<file path="config.mk">
export PLATFORM = ihp-sg13g2
export DESIGN_NAME = riscv_run_ctrl
export DESIGN_NICKNAME = d
export VERILOG_FILES = /design/src/rtl/riscv_pkg.sv /design/src/rtl/run_cycle_counter.sv /design/src/rtl/riscv_run_ctrl.sv
export SDC_FILE = /design/constraint.sdc
export NUM_CORES = 1
export LEC_CHECK = 0
export ABC_AREA = 1
export BUFFER_PORTS_ARGS = -buffer_cell sg13g2_buf_2
export CORE_MARGIN = 30
export CORE_UTILIZATION = 42
export DETAILED_ROUTE_END_ITERATION = 8
export PLACE_DENSITY = 0.79
export SETUP_SLACK_MARGIN = 0.15
export SLEW_MARGIN = 0
export SYNTH_ARGS = -nofsm -noshare
export SYNTH_HDL_FRONTEND = slang
export SYNTH_SLANG_ARGS = --single-unit
</file>
<file path="constraint.sdc">
create_clock -name clk -period 1.95 [get_ports clk]
set_clock_uncertainty 0.1 [all_clocks]
set_input_delay 0.2925 -clock clk [delete_from_list [all_inputs] [get_ports clk]]
set_output_delay 0.2925 -clock clk [all_outputs]
set_load 0.005 [all_outputs]
</file>
<file path="src/rtl/riscv_pkg.sv">
// Shared definitions for the RV32I run sequencer: FSM state encoding,
// halt-cause codes and the SYSTEM instruction encodings that stop a run.
package riscv_pkg;

  // Run sequencer states, in the order IDLE, LOAD, RUN, HALT.
  typedef enum logic [1:0] {
    ST_IDLE = 2'd0,
    ST_LOAD = 2'd1,
    ST_RUN  = 2'd2,
    ST_HALT = 2'd3
  } run_state_e;

  // Reason the last run stopped.
  localparam logic [1:0] CAUSE_NONE    = 2'b00;
  localparam logic [1:0] CAUSE_SYS     = 2'b01;
  localparam logic [1:0] CAUSE_TIMEOUT = 2'b10;
  localparam logic [1:0] CAUSE_TOHOST  = 2'b11;

  // Exact encodings of ECALL and EBREAK (all operand fields zero).
  localparam logic [31:0] INSTR_ECALL  = 32'h0000_0073;
  localparam logic [31:0] INSTR_EBREAK = 32'h0010_0073;

  // True when the CPU is executing an instruction that ends the program.
  function automatic logic is_sys_instr(input logic [31:0] instr);
    return (instr == INSTR_ECALL) || (instr == INSTR_EBREAK);
  endfunction

endpackage

</file>
<file path="src/rtl/run_cycle_counter.sv">
// Saturating RUN-cycle counter with synchronous clear and enable.
// tc flags that the current count equals MAX_CYCLES-1, i.e. the cycle
// being executed now is the last one allowed before a timeout halt.
module run_cycle_counter #(
  parameter int CNT_W      = 32,
  parameter int MAX_CYCLES = 100000
) (
  input  logic             clk,
  input  logic             reset,
  input  logic             clr,
  input  logic             en,
  output logic [CNT_W-1:0] count,
  output logic             tc
);

  localparam logic [CNT_W-1:0] TC_VAL  = CNT_W'(MAX_CYCLES - 1);
  localparam logic [CNT_W-1:0] SAT_VAL = '1;

  // Count enabled cycles, sticking at all-ones instead of wrapping.
  always_ff @(posedge clk) begin
    if (reset || clr) begin
      count <= '0;
    end else if (en && (count != SAT_VAL)) begin
      count <= count + 1'b1;
    end
  end

  assign tc = (count == TC_VAL);

endmodule

</file>
<file path="src/rtl/riscv_run_ctrl.sv">
// Run sequencer for the single-cycle RV32I CPU under test.
// Streams a program image into imem, holds the CPU in reset until start,
// releases it, counts RUN cycles and stops it on ECALL/EBREAK or timeout.
// Optional build macro: TOHOST_EN adds a store monitor on TOHOST_ADDR that
// halts with cause 11 and reports pass when the stored value is 1.
//
// Loader handshake: a word transfers on every rising clk edge where
// ld_valid and ld_ready are both high; ld_data/ld_last are only meaningful
// while ld_valid is high, and ld_ready does not depend on ld_valid.
module riscv_run_ctrl
  import riscv_pkg::*;
#(
  parameter int          IMEM_DEPTH  = 512,
  parameter int          MAX_CYCLES  = 100000,
  parameter int          CNT_W       = 32,
  parameter logic [31:0] TOHOST_ADDR = 32'h0000_1000
) (
  input  logic                          clk,
  input  logic                          reset,
  input  logic                          load_start,
  input  logic                          ld_valid,
  output logic                          ld_ready,
  input  logic [31:0]                   ld_data,
  input  logic                          ld_last,
  output logic                          imem_we,
  output logic [$clog2(IMEM_DEPTH)-1:0] imem_waddr,
  output logic [31:0]                   imem_wdata,
  input  logic                          start,
  output logic                          cpu_reset,
  input  logic [31:0]                   PC,
  input  logic [31:0]                   Instr,
  input  logic                          MemWrite,
  input  logic [31:0]                   Mem_WrAddr,
  input  logic [31:0]                   Mem_WrData,
  output logic                          busy,
  output logic                          loaded,
  output logic                          load_ovf,
  output logic                          done,
  output logic [1:0]                    halt_cause,
  output logic [31:0]                   halt_pc,
  output logic                          pass,
  output logic [CNT_W-1:0]              cycle_count,
  output logic [1:0]                    state_dbg
);

  localparam int            AW        = $clog2(IMEM_DEPTH);
  localparam logic [AW-1:0] LAST_ADDR = AW'(IMEM_DEPTH - 1);

  run_state_e    state, state_nxt;
  logic [AW-1:0] ptr, ptr_nxt;
  logic          loaded_nxt, ovf_nxt, pass_nxt;
  logic [1:0]    cause_nxt;
  logic [31:0]   pc_nxt;
  logic          cnt_clr, cnt_en, cnt_tc;
  logic          ld_hs;
  logic          tohost_hit, tohost_pass;

  assign ld_hs = ld_valid && ld_ready;

`ifdef TOHOST_EN
  assign tohost_hit  = MemWrite && (Mem_WrAddr == TOHOST_ADDR);
  assign tohost_pass = (Mem_WrData == 32'd1);
`else
  // Store bus is not monitored in this build.
  logic unused_store_bus;
  assign unused_store_bus = ^{MemWrite, Mem_WrAddr, Mem_WrData, TOHOST_ADDR};
  assign tohost_hit  = 1'b0;
  assign tohost_pass = 1'b0;
`endif

  run_cycle_counter #(
    .CNT_W      (CNT_W),
    .MAX_CYCLES (MAX_CYCLES)
  ) u_cycle_counter (
    .clk   (clk),
    .reset (reset),
    .clr   (cnt_clr),
    .en    (cnt_en),
    .count (cycle_count),
    .tc    (cnt_tc)
  );

  // State and result registers; reset aborts any load or run in progress.
  always_ff @(posedge clk) begin
    if (reset) begin
      state      <= ST_IDLE;
      ptr        <= '0;
      loaded     <= 1'b0;
      load_ovf   <= 1'b0;
      halt_cause <= CAUSE_NONE;
      halt_pc    <= '0;
      pass       <= 1'b0;
    end else begin
      state      <= state_nxt;
      ptr        <= ptr_nxt;
      loaded     <= loaded_nxt;
      load_ovf   <= ovf_nxt;
      halt_cause <= cause_nxt;
      halt_pc    <= pc_nxt;
      pass       <= pass_nxt;
    end
  end

  // Next-state logic: command decode in IDLE/HALT, image load, halt checks.
  always_comb begin
    state_nxt  = state;
    ptr_nxt    = ptr;
    loaded_nxt = loaded;
    ovf_nxt    = load_ovf;
    cause_nxt  = halt_cause;
    pc_nxt     = halt_pc;
    pass_nxt   = pass;
    cnt_clr    = 1'b0;
    cnt_en     = 1'b0;
    case (state)
      ST_IDLE, ST_HALT: begin
        // load_start takes priority; start needs a loaded image.
        if (load_start) begin
          state_nxt  = ST_LOAD;
          ptr_nxt    = '0;
          loaded_nxt = 1'b0;
          ovf_nxt    = 1'b0;
        end else if (start && loaded) begin
          state_nxt = ST_RUN;
          cnt_clr   = 1'b1;
          cause_nxt = CAUSE_NONE;
          pc_nxt    = '0;
          pass_nxt  = 1'b0;
        end
      end
      ST_LOAD: begin
        if (ld_hs) begin
          ptr_nxt = ptr + 1'b1;
          if (ld_last) begin
            state_nxt  = ST_IDLE;
            loaded_nxt = 1'b1;
          end else if (ptr == LAST_ADDR) begin
            // Image filled imem without a last marker: keep what fit.
            state_nxt  = ST_IDLE;
            loaded_nxt = 1'b1;
            ovf_nxt    = 1'b1;
          end
        end
      end
      ST_RUN: begin
        cnt_en = 1'b1;
        if (is_sys_instr(Instr)) begin
          state_nxt = ST_HALT;
          cause_nxt = CAUSE_SYS;
          pc_nxt    = PC;
        end else if (tohost_hit) begin
          state_nxt = ST_HALT;
          cause_nxt = CAUSE_TOHOST;
          pc_nxt    = PC;
          pass_nxt  = tohost_pass;
        end else if (cnt_tc) begin
          state_nxt = ST_HALT;
          cause_nxt = CAUSE_TIMEOUT;
          pc_nxt    = PC;
        end
      end
      default: state_nxt = ST_IDLE;
    endcase
  end

  assign ld_ready   = (state == ST_LOAD);
  assign imem_we    = ld_hs;
  assign imem_waddr = ptr;
  assign imem_wdata = ld_hs ? ld_data : 32'd0;
  assign cpu_reset  = (state != ST_RUN);
  assign busy       = (state == ST_LOAD) || (state == ST_RUN);
  assign done       = (state == ST_HALT);
  assign state_dbg  = state;

endmodule

</file>
==> out/metrics.cfg, run 1 <==
[global_routing]
grt_use_total=0.0859
grt_overflow=0
grt_pass1_vias=5066
grt_max_degree=17
grt_pass1_wl_mm=37.0
antenna_found_initial=0

[sta]
hold_slack_ps=39.5
max_slew_margin=0.847
hold_viol=0
period_share=1.10
period_needed_ps=2150
rsz0062_at_grt=yes
worst_slack_ps=-196
setup_tns_ps=-4780
achievable-frequency_mhz=466
tightestPinTransition_ps=383
fanout_violations=1
setup_viol=63
slew_violations=0

[clock_network]
cts_tree=done
h-tree-depth=4
clk_pin_slew_worst_paths_ps=40
cts_buffers=17
clk_latency_ps=330
cts_sinks=79
clockRootBuffer=buf_4
clk_path_buf_depth=2

[synthesis]
synth_cells=550
synth_seq_area_share=0.494
yosysTopAreaCellShare=0.494
synth_area_leaders=dfrbpq_1, nand2_1, a21oi_1
syn-cell-area_sq_um=7830
yosys_warnings=1
synth_seq_cells=79
ys_types=30
yosysTopAreaCell=dfrbpq_1
avgSynthCellArea_sq_um=14.2

[floorplanning]
die_y_microns=197
rows=36
start_util=0.422
fp.dieArea_sq_um=38600
core_sq_um=18600
tap_cells=0
ios=284
die_w_microns=197

[routing]
first_pass_iters=5
drtIter0Drc=322
drc=0
vias=5267
routedWlPerCell_microns=26.0
ant_nets=0
vias_per_cell=5.22
route.final.wire_length_mm=26.2

[power]
cellPowerDensity_nw_per_um2=422
ir_worst_vdd_uv=6810
p_leak_uw=0.456

[critical_path]
cp.arrival_ps=2260
crit_path_start_kind=flop
r2r_end=u_cycle_counter.count[5]
endpoint=u_cycle_counter.count[5]
reg2reg_from=u_cycle_counter.count[0]
worstSetupEndpointType=flop
reg2reg_depth=25
critPathLaunch=u_cycle_counter.count[0]
rrSetupSlack_ps=-200
critPathKind=flop to flop
critPathMaxFanout=2
cp.required_ps=2070

[finish]
final_cell_mix=buf_2, buf_1, tiehi
area_growth_pct=63.7
layout-drive-gt1-share=0.372
fin_util=0.691
ff_latch_area_sq_um=3880
antenna_cells=0
final_common_cell=buf_2
layout.nets=1163
fillers=889
fin_cells=1009
multiInputGateArea_sq_um=3670

[place]
post-place-cells=886
preCtsSetupSlack_ps=-35.2
hpwlAfterDp_mm=19.7
port_buffers=216
gp_congestion=0.615

[job]
max_cap_viol_count=0

[outcome]
failed_checks=max-fanout violations, negative setup slack
status=finished with violations

[min_path]
worstHoldPathType=input pin to flop
min-delay-start=reset

where the power goes:
group | switching, uW | internal, uW | total, uW
registers | 64.1 | 2380 | 2440
logic | 848 | 968 | 1820
clock network | 459 | 700 | 1160
total | 1370 | 4050 | 5420
cell families (layout without fill, tap and decap cells):
group,Yosys count,in the layout,synth area share
AND/OR/NAND/NOR,306,306,0.336
buffers and inverters,83,464,0.0704
flip-flops,79,79,0.494
AO/OA/AOI/OAI,74,74,0.0866
XOR/XNOR,6,6,0.0111
other,2,80,0.00185
critical path: stages (launching register included):
cell and delay (ps):
dfrbpq_2 190, nand3_1 120, nor3_2 130, buf_1 90
buf_1 60, buf_1 70, buf_1 70, buf_1 70
buf_1 70, buf_2 90, inv_4 40, buf_8 70
buf_8 70, buf_8 70, buf_8 70, buf_8 70
buf_8 70, buf_8 70, buf_8 70, nor2_2 60
inv_2 40, buf_1 70, nor2_2 80, nand2_2 70
nand2_2 40, nor2b_2 30
registers in the layout (all words and copies together) (netlist names):
| register | count |
|---|---|
| load_ovf | 1 |
| loaded | 1 |
| halt_cause | 2 |
| halt_pc | 32 |
| u_cycle_counter.count | 32 |
| imem_waddr | 9 |
| state_dbg | 2 |
metrics by stage:
stage | total power (uW) | cell area (sq um)
2_1_floorplan | 3050 | 8420
3_3_place_gp | 3630 | 10700
3_5_place_dp | 3650 | 10700
4_1_cts | 5340 | 12400
5_1_grt | 5660 | 12800
6_report | 5420 | 12800
what timing repair did:
action                                  in CTS  in global routing
resized for setup                           69                 81
setup buffers                               82                  9
hold buffers                                 0                  0
endpoints found under the setup margin      94                 96
hold endpoints to repair                     0                  0
pin swaps                                   28                 41
cell type report:
cell class | count | area share
Timing Repair Buffer | 380 | 0.303
Sequential cell | 79 | 0.302
Multi-Input combinational cell | 386 | 0.286
Tie cell | 80 | 0.0453
Clock buffer | 31 | 0.0385
Inverter | 52 | 0.0239
Clock inverter | 1 | 0.000424
synthesized netlist by cell type, drive strengths merged:
| library cell | number |
|---|---|
| tielo | 1 |
| nor2 | 52 |
| xnor2 | 4 |
| and4 | 1 |
| nand2b | 5 |
| a221oi | 1 |
| nand2 | 91 |
| tiehi | 1 |
| dfrbpq | 79 |
| nand4 | 6 |
| nor4 | 10 |
| nand3 | 67 |
| or4 | 2 |
| nor2b | 41 |
| inv | 52 |
| a22oi | 1 |
| a21oi | 67 |
| buf | 31 |
| and2 | 2 |
| xor2 | 2 |
| and3 | 4 |
| nor3 | 25 |
| o21ai | 5 |
metal layers:
layer	track usage	vias up	wire length (microns)
Metal1	-	2704	-
Metal2	0.220	2355	14100
Metal3	0.131	206	10900
Metal4	0.00170	2	1300
Metal5	0	-	3
worst min-delay path by stage:
stage | end | slack (ps) | cells after the start
final | halt_pc[26] | 40 | 2
after detailed placement | halt_cause[1] | 190 | 2
after CTS | halt_pc[5] | 20 | 3
after global placement | halt_cause[1] | 180 | 2
after floorplan | halt_cause[1] | 170 | 2
after global routing | halt_pc[9] | 10 | 3
Power figures use the tool's default switching activity.
==> inputs of run 2 (changes only) <==
--- a/config.mk
+++ b/config.mk
@@ -12,6 +12,7 @@
 export DETAILED_ROUTE_END_ITERATION = 8
 export PLACE_DENSITY = 0.79
 export SETUP_SLACK_MARGIN = 0.15
+export SKIP_LAST_GASP = 1
 export SLEW_MARGIN = 0
 export SYNTH_ARGS = -nofsm -noshare
 export SYNTH_HDL_FRONTEND = slang
==> run 2 against run 1 <==
The run still ends with max-fanout violations, negative setup slack unresolved. Core utilization down 0.64 points. Combinational power down 3%. Non-clock buffer count unchanged. Global-route usage about the same. Worst setup slack worse by 35 ps. First-iteration DRC count unchanged. Critical path type unchanged. Largest cell class is now flip-flops and latches.
==> out/metrics.cfg, run 2 (synthesis results as in run 1) <==
[sta]
rsz0062_at_grt=yes  ; unchanged
worst_slack_ps=-231  ; was -196 ps
setup_tns_ps=-8770  ; was -4780 ps
setup_viol=68  ; was 63
fanout_violations=1  ; unchanged
max_slew_margin=0.846  ; was 0.847
achievable-frequency_mhz=459  ; was 466 MHz
period_needed_ps=2180  ; was 2150 ps
hold_viol=0  ; unchanged
tightestPinTransition_ps=385  ; was 383 ps
slew_violations=0  ; unchanged
period_share=1.12  ; was 1.10

[power]
p_comb_frac=0.329  ; was 0.335
p_switching_uw=1370  ; about the same
p_sw_frac=0.255  ; was 0.253
intPower_uw=4000  ; was 4050 uW
ir_worst_vdd_uv=4320  ; was 6810 uV
p_seq_frac=0.455  ; was 0.451
cellPowerDensity_nw_per_um2=423  ; was 422 nW/um^2
clkPwrFrac=0.216  ; was 0.214
p_leak_uw=0.460  ; was 0.456 uW

[place]
hpwlAfterDp_mm=19.7  ; unchanged
port_buffers=216  ; unchanged
gp_congestion=0.615  ; unchanged
post-place-cells=886  ; unchanged

[routing]
ant_nets=0  ; unchanged
drc=0  ; unchanged
vias_per_cell=5.19  ; was 5.22
first_pass_iters=4  ; was 5
drtIter0Drc=322  ; unchanged
route.final.wire_length_mm=26.3  ; was 26.2 mm
routedWlPerCell_microns=26.0  ; about the same
vias=5235  ; was 5267

[critical_path]
cp.required_ps=2070  ; about the same
cp.arrival_ps=2300  ; was 2260 ps
reg2reg_from=u_cycle_counter.count[0]  ; unchanged
critPathLaunch=u_cycle_counter.count[0]  ; unchanged
endpoint=u_cycle_counter.count[5]  ; unchanged
r2r_end=u_cycle_counter.count[5]  ; unchanged
rrSetupSlack_ps=-230  ; was -200 ps
critPathMaxFanout=2  ; unchanged
crit_path_start_kind=flop  ; unchanged
critPathKind=flop to flop  ; unchanged
worstSetupEndpointType=flop  ; unchanged
reg2reg_depth=25  ; unchanged

[finish]
area_growth_pct=62.2  ; was 63.7%
layout.nets=1163  ; unchanged
final_cell_mix=buf_2, buf_1, tiehi  ; unchanged
fin_util=0.685  ; was 0.691
fin_cells=1009  ; unchanged
fillers=892  ; was 889
final_common_cell=buf_2  ; unchanged
antenna_cells=0  ; unchanged
layout-drive-gt1-share=0.361  ; was 0.372

[global_routing]
grt_pass1_vias=5048  ; was 5066
grt_use_total=0.0856  ; was 0.0859
grt_overflow=0  ; unchanged
grt_pass1_wl_mm=37.0  ; about the same
use_metal3=0.132  ; was 0.131
grt_max_degree=17  ; unchanged
grt_busiest_layer=Metal2  ; unchanged
grt_use_metal4=0.00182  ; was 0.00170
antenna_found_initial=0  ; unchanged
use_metal2=0.219  ; was 0.220

[floorplanning]
ios=284  ; unchanged
start_util=0.422  ; unchanged
die_w_microns=197  ; unchanged
fp.dieArea_sq_um=38600  ; unchanged
rows=36  ; unchanged
die_y_microns=197  ; unchanged
tap_cells=0  ; unchanged
core_sq_um=18600  ; unchanged

[min_path]
worstHoldPathType=input pin to flop  ; unchanged

[clock_network]
clk_latency_ps=330  ; about the same
clk_pin_slew_worst_paths_ps=40  ; about the same
cts_tree=done  ; unchanged
cts_buffers=17  ; unchanged
h-tree-depth=4  ; unchanged
clk_path_buf_depth=2  ; unchanged
clockRootBuffer=buf_4  ; unchanged
cts_hold_buf=0  ; unchanged
cts_sinks=79  ; unchanged

[outcome]
failed_checks=max-fanout violations, negative setup slack  ; unchanged
status=finished with violations  ; unchanged

[job]
max_cap_viol_count=0  ; unchanged

[run 2: worst max-delay path, stage by stage, from the launching register on]
cell and delay (ps):
dfrbpq_2 190, nand3_1 140, nor3_2 140, buf_1 90, buf_1 60, buf_1 70, buf_1 80, buf_1 70
buf_1 60, buf_2 90, inv_4 40, buf_8 70, buf_8 70, buf_8 70, buf_1 60, buf_1 70
buf_1 70, buf_1 70, buf_2 80, nor2_2 60, inv_2 40, buf_1 70, nor2_2 80, nand2_2 70
nand2_2 40, nor2b_2 30
[run 2: repair_timing]
item,4_1_cts,5_1_grt
cloned,0,0
endpoints found under the setup margin,94,96
gates resized for setup,61,76
pin swaps,24,40
hold endpoints to repair,0,0
setup buffers,82,9
[run 2: power groups by stage]
| stage | Sequential, uW | Clock, uW | Combinational [uW] |
|---|---|---|---|
| after floorplan | 2460 | 0 | 587 |
| after global placement | 2460 | 0 | 1170 |
| after detailed placement | 2460 | 0 | 1180 |
| after CTS | 2440 | 1190 | 1570 |
| after global routing | 2450 | 1250 | 1910 |
| final | 2440 | 1160 | 1770 |
[run 2: metrics by stage]
step | total power, uW | hold WS, ps | instance area, sq um | setup WS, ps
after floorplan | 3050 | 173 | 8420 | 32.7
after global placement | 3630 | 180 | 10700 | -10.2
after detailed placement | 3650 | 189 | 10700 | -35.2
after CTS | 5200 | 24.1 | 12200 | -34.1
after global routing | 5610 | 15.3 | 12700 | -399
final | 5370 | 39.7 | 12700 | -231
[run 2: final cells by class]
class                      instances  area (sq um)  area share
inverter                          52           307      0.0241
clock buffer                      31           494      0.0388
clock inverter                     1          5.44    0.000428
tie                               80           581      0.0457
multi-input combinational        386          3670       0.289
sequential                        79          3880       0.305
timing repair buffer             380          3770       0.297
[run 2: worst min-delay path by stage]
stage	startpoint	end	cells past startpoint
floorplan	halt_cause[1]	halt_cause[1]	2
global placement	halt_cause[1]	halt_cause[1]	2
detailed placement	halt_cause[1]	halt_cause[1]	2
CTS	PC[5]	halt_pc[5]	3
global route	PC[9]	halt_pc[9]	3
finish	PC[26]	halt_pc[26]	3
[run 2: per-layer routing]
layer   vias up  routed length, microns
Metal1     2699                       -
Metal3      214                   10900
Metal4        0                    1460
Metal5        -                       0
Metal2     2322                   14000
==> inputs of run 3 (changes only) <==
--- a/config.mk
+++ b/config.mk
@@ -8,12 +8,14 @@
 export ABC_AREA = 1
 export BUFFER_PORTS_ARGS = -buffer_cell sg13g2_buf_2
 export CORE_MARGIN = 30
-export CORE_UTILIZATION = 42
+export CORE_UTILIZATION = 50
+export CTS_CLUSTER_SIZE = 5
 export DETAILED_ROUTE_END_ITERATION = 8
-export PLACE_DENSITY = 0.79
+export PLACE_DENSITY = 0.89
 export SETUP_SLACK_MARGIN = 0.15
 export SKIP_LAST_GASP = 1
 export SLEW_MARGIN = 0
 export SYNTH_ARGS = -nofsm -noshare
 export SYNTH_HDL_FRONTEND = slang
 export SYNTH_SLANG_ARGS = --single-unit
+export TNS_END_PERCENT = 50
==> constraint.sdc (replaced) <==
create_clock -name clk -period 2.8 [get_ports clk]
set_clock_uncertainty 0.1 [all_clocks]
set_input_delay 0.42 -clock clk [delete_from_list [all_inputs] [get_ports clk]]
set_output_delay 0.42 -clock clk [all_outputs]
set_load 0.005 [all_outputs]
==> run 3 against run 2 <==
The run ends with max-fanout violations unresolved. First-iteration DRC count is 8.1% lower. Clock power shrank 39%. Combinational power fell by 58%. Worst setup slack better by 550 ps. Wire length is 10% lower. Highest routed layer is now Metal5. Sequential power down 30%.
==> out/metrics.cfg, run 3 (synthesis results as in run 1) <==
[outcome]
status=finished with violations  ; unchanged
failed_checks=max-fanout violations  ; was max-fanout violations, negative setup slack

[clock_network]
cts_setup_buffers=0  ; was 82
cts_tree=done  ; unchanged
cts_buffers=17  ; unchanged
cts_hold_buf=0  ; unchanged
clockRootBuffer=buf_4  ; unchanged
cts.repair.resized=0  ; was 61
h-tree-depth=4  ; unchanged
clk_latency_ps=320  ; was 330 ps
cts_sinks=79  ; unchanged
clk_path_buf_depth=2  ; unchanged
clk_pin_slew_worst_paths_ps=30  ; was 40 ps

[floorplanning]
die_w_microns=185  ; was 197 microns
rows=33  ; was 36
start_util=0.503  ; was 0.422
core_sq_um=15600  ; was 18600 sq um
die_y_microns=185  ; was 197 microns
ios=284  ; unchanged
tap_cells=0  ; unchanged
fp.dieArea_sq_um=34300  ; was 38600 sq um

[place]
gp_congestion=0.629  ; was 0.615
port_buffers=216  ; unchanged
hpwlAfterDp_mm=20.2  ; was 19.7 mm
preCtsSetupSlack_ps=262  ; was -35.2 ps

[critical_path]
cp.required_ps=2900  ; was 2070 ps
critPathMaxFanout=8  ; was 2
critPathKind=flop to flop  ; unchanged
cp_slowest_cell=dfrbpq_1  ; was dfrbpq_2
cp_common_cell=nand3_1  ; was buf_1
critPathTopFamily=simple AND/OR/NAND/NOR gates  ; was buffers and inverters
cp.depth=15  ; was 25
crit_path_start_kind=flop  ; unchanged
worstPathCellList=nand3_1, nor3_2, nand4_1, buf_2, nor3_2, nand3_1, nor3_2, nand3_1, nor3_2, nand3_1, buf_2, buf_1, nand3_1, nand2_1, nor2b_1
cp.arrival_ps=2580  ; was 2300 ps
path_buf_inv=3  ; was 18
worstSetupEndpointType=flop  ; unchanged
cp_slowest_stage_delay_ps=250  ; was 190 ps
reg2reg_depth=15  ; was 25

[finish]
fillers=769  ; was 892
area_growth_pct=38.2  ; was 62.2%
layout-drive-gt1-share=0.282  ; was 0.361
final_cell_mix=buf_2, nand2_1, dfrbpq_1, tiehi  ; was buf_2, buf_1, tiehi
final_common_cell=buf_2  ; unchanged
layout.nets=1045  ; was 1163
fin_util=0.696  ; was 0.685
antenna_cells=0  ; unchanged

[routing]
route.final.wire_length_mm=23.6  ; was 26.3 mm
routedWlPerCell_microns=26.9  ; was 26.0 microns
vias=4653  ; was 5235
drtIter0Drc=296  ; was 322
vias_per_cell=5.31  ; was 5.19
drc=0  ; unchanged
first_pass_iters=4  ; unchanged
ant_nets=0  ; unchanged

[sta]
worst_slack_ps=321  ; was -231 ps
slew_violations=0  ; unchanged
tightestPinTransition_ps=252  ; was 385 ps
rsz0062_at_grt=no  ; was yes
fanout_violations=1  ; unchanged
setup_viol=0  ; was 68
achievable-frequency_mhz=403  ; was 459 MHz
max_slew_margin=0.899  ; was 0.846
period_needed_ps=2480  ; was 2180 ps
setup_tns_ps=0  ; was -8770 ps
hold_viol=0  ; unchanged
hold_slack_ps=177  ; was 39.7 ps
period_share=0.886  ; was 1.12

[power]
ir_worst_vdd_uv=9620  ; was 4320 uV
cellPowerDensity_nw_per_um2=292  ; was 423 nW/um^2
p_leak_uw=0.358  ; was 0.460 uW

[global_routing]
grt_max_degree=17  ; unchanged
grt_pass1_wl_mm=34.0  ; was 37.0 mm
grt_pass1_vias=4550  ; was 5048
grt_overflow=0  ; unchanged
antenna_found_initial=0  ; unchanged
grt_use_total=0.0896  ; was 0.0856

[job]
max_cap_viol_count=0  ; unchanged

[min_path]
worstHoldPathType=input pin to flop  ; unchanged
hold_depth=3  ; unchanged

==> run 3: worst paths after layout <==
| kind | from | endpoint | slack, ps |
|---|---|---|---|
| setup / recovery | u_cycle_counter.count[0] | u_cycle_counter.count[10] | 320 |
| hold reg to reg | halt_cause[1] | halt_cause[1] | 190 |
| hold / removal | PC[12] | halt_pc[12] | 180 |
| setup reg to reg | u_cycle_counter.count[0] | u_cycle_counter.count[10] | 320 |
==> run 3: area by class of cell <==
cell class	instances	area, sq um	area share
clock buffer	17	392	0.0362
clock inverter	1	5.44	0.000503
inverter	52	283	0.0261
multi-input combinational	386	3400	0.314
sequential	79	3870	0.357
tie	80	581	0.0536
timing repair buffer	262	2300	0.212
==> run 3: metal layers <==
metal   global-route usage  routed length (microns)  vias up  share of wire
Metal4                   0                      563        5          0.024
Metal1                   -                        -     2446              -
Metal5                   0                       30        -         0.0013
Metal2               0.230                    12600     2088           0.53
Metal3               0.138                    10400      114           0.44
==> run 3: worst register-to-register path, stage by stage, from the launching register on <==
cell and delay [ps]:
dfrbpq_1 250, nand3_1 140, nor3_2 120, nand4_1 120
buf_2 120, nor3_2 170, nand3_1 240, nor3_2 150
nand3_1 200, nor3_2 130, nand3_1 150, buf_2 150
buf_1 140, nand3_1 60, nand2_1 50, nor2b_1 60
==> run 3: power by group <==
part           total (uW)  internal, uW  switching, uW
registers            1710          1660           52.2
clock network         713           430            283
logic                 739           270            469
==> run 3: stage by stage <==
stage,std cells,instance area [sq um],power [uW]
2_1_floorplan,628,8400,2120
3_3_place_gp,851,10400,2420
3_5_place_dp,851,10400,2450
4_1_cts,869,10800,3170
5_1_grt,877,10800,3310
6_report,877,10800,3160
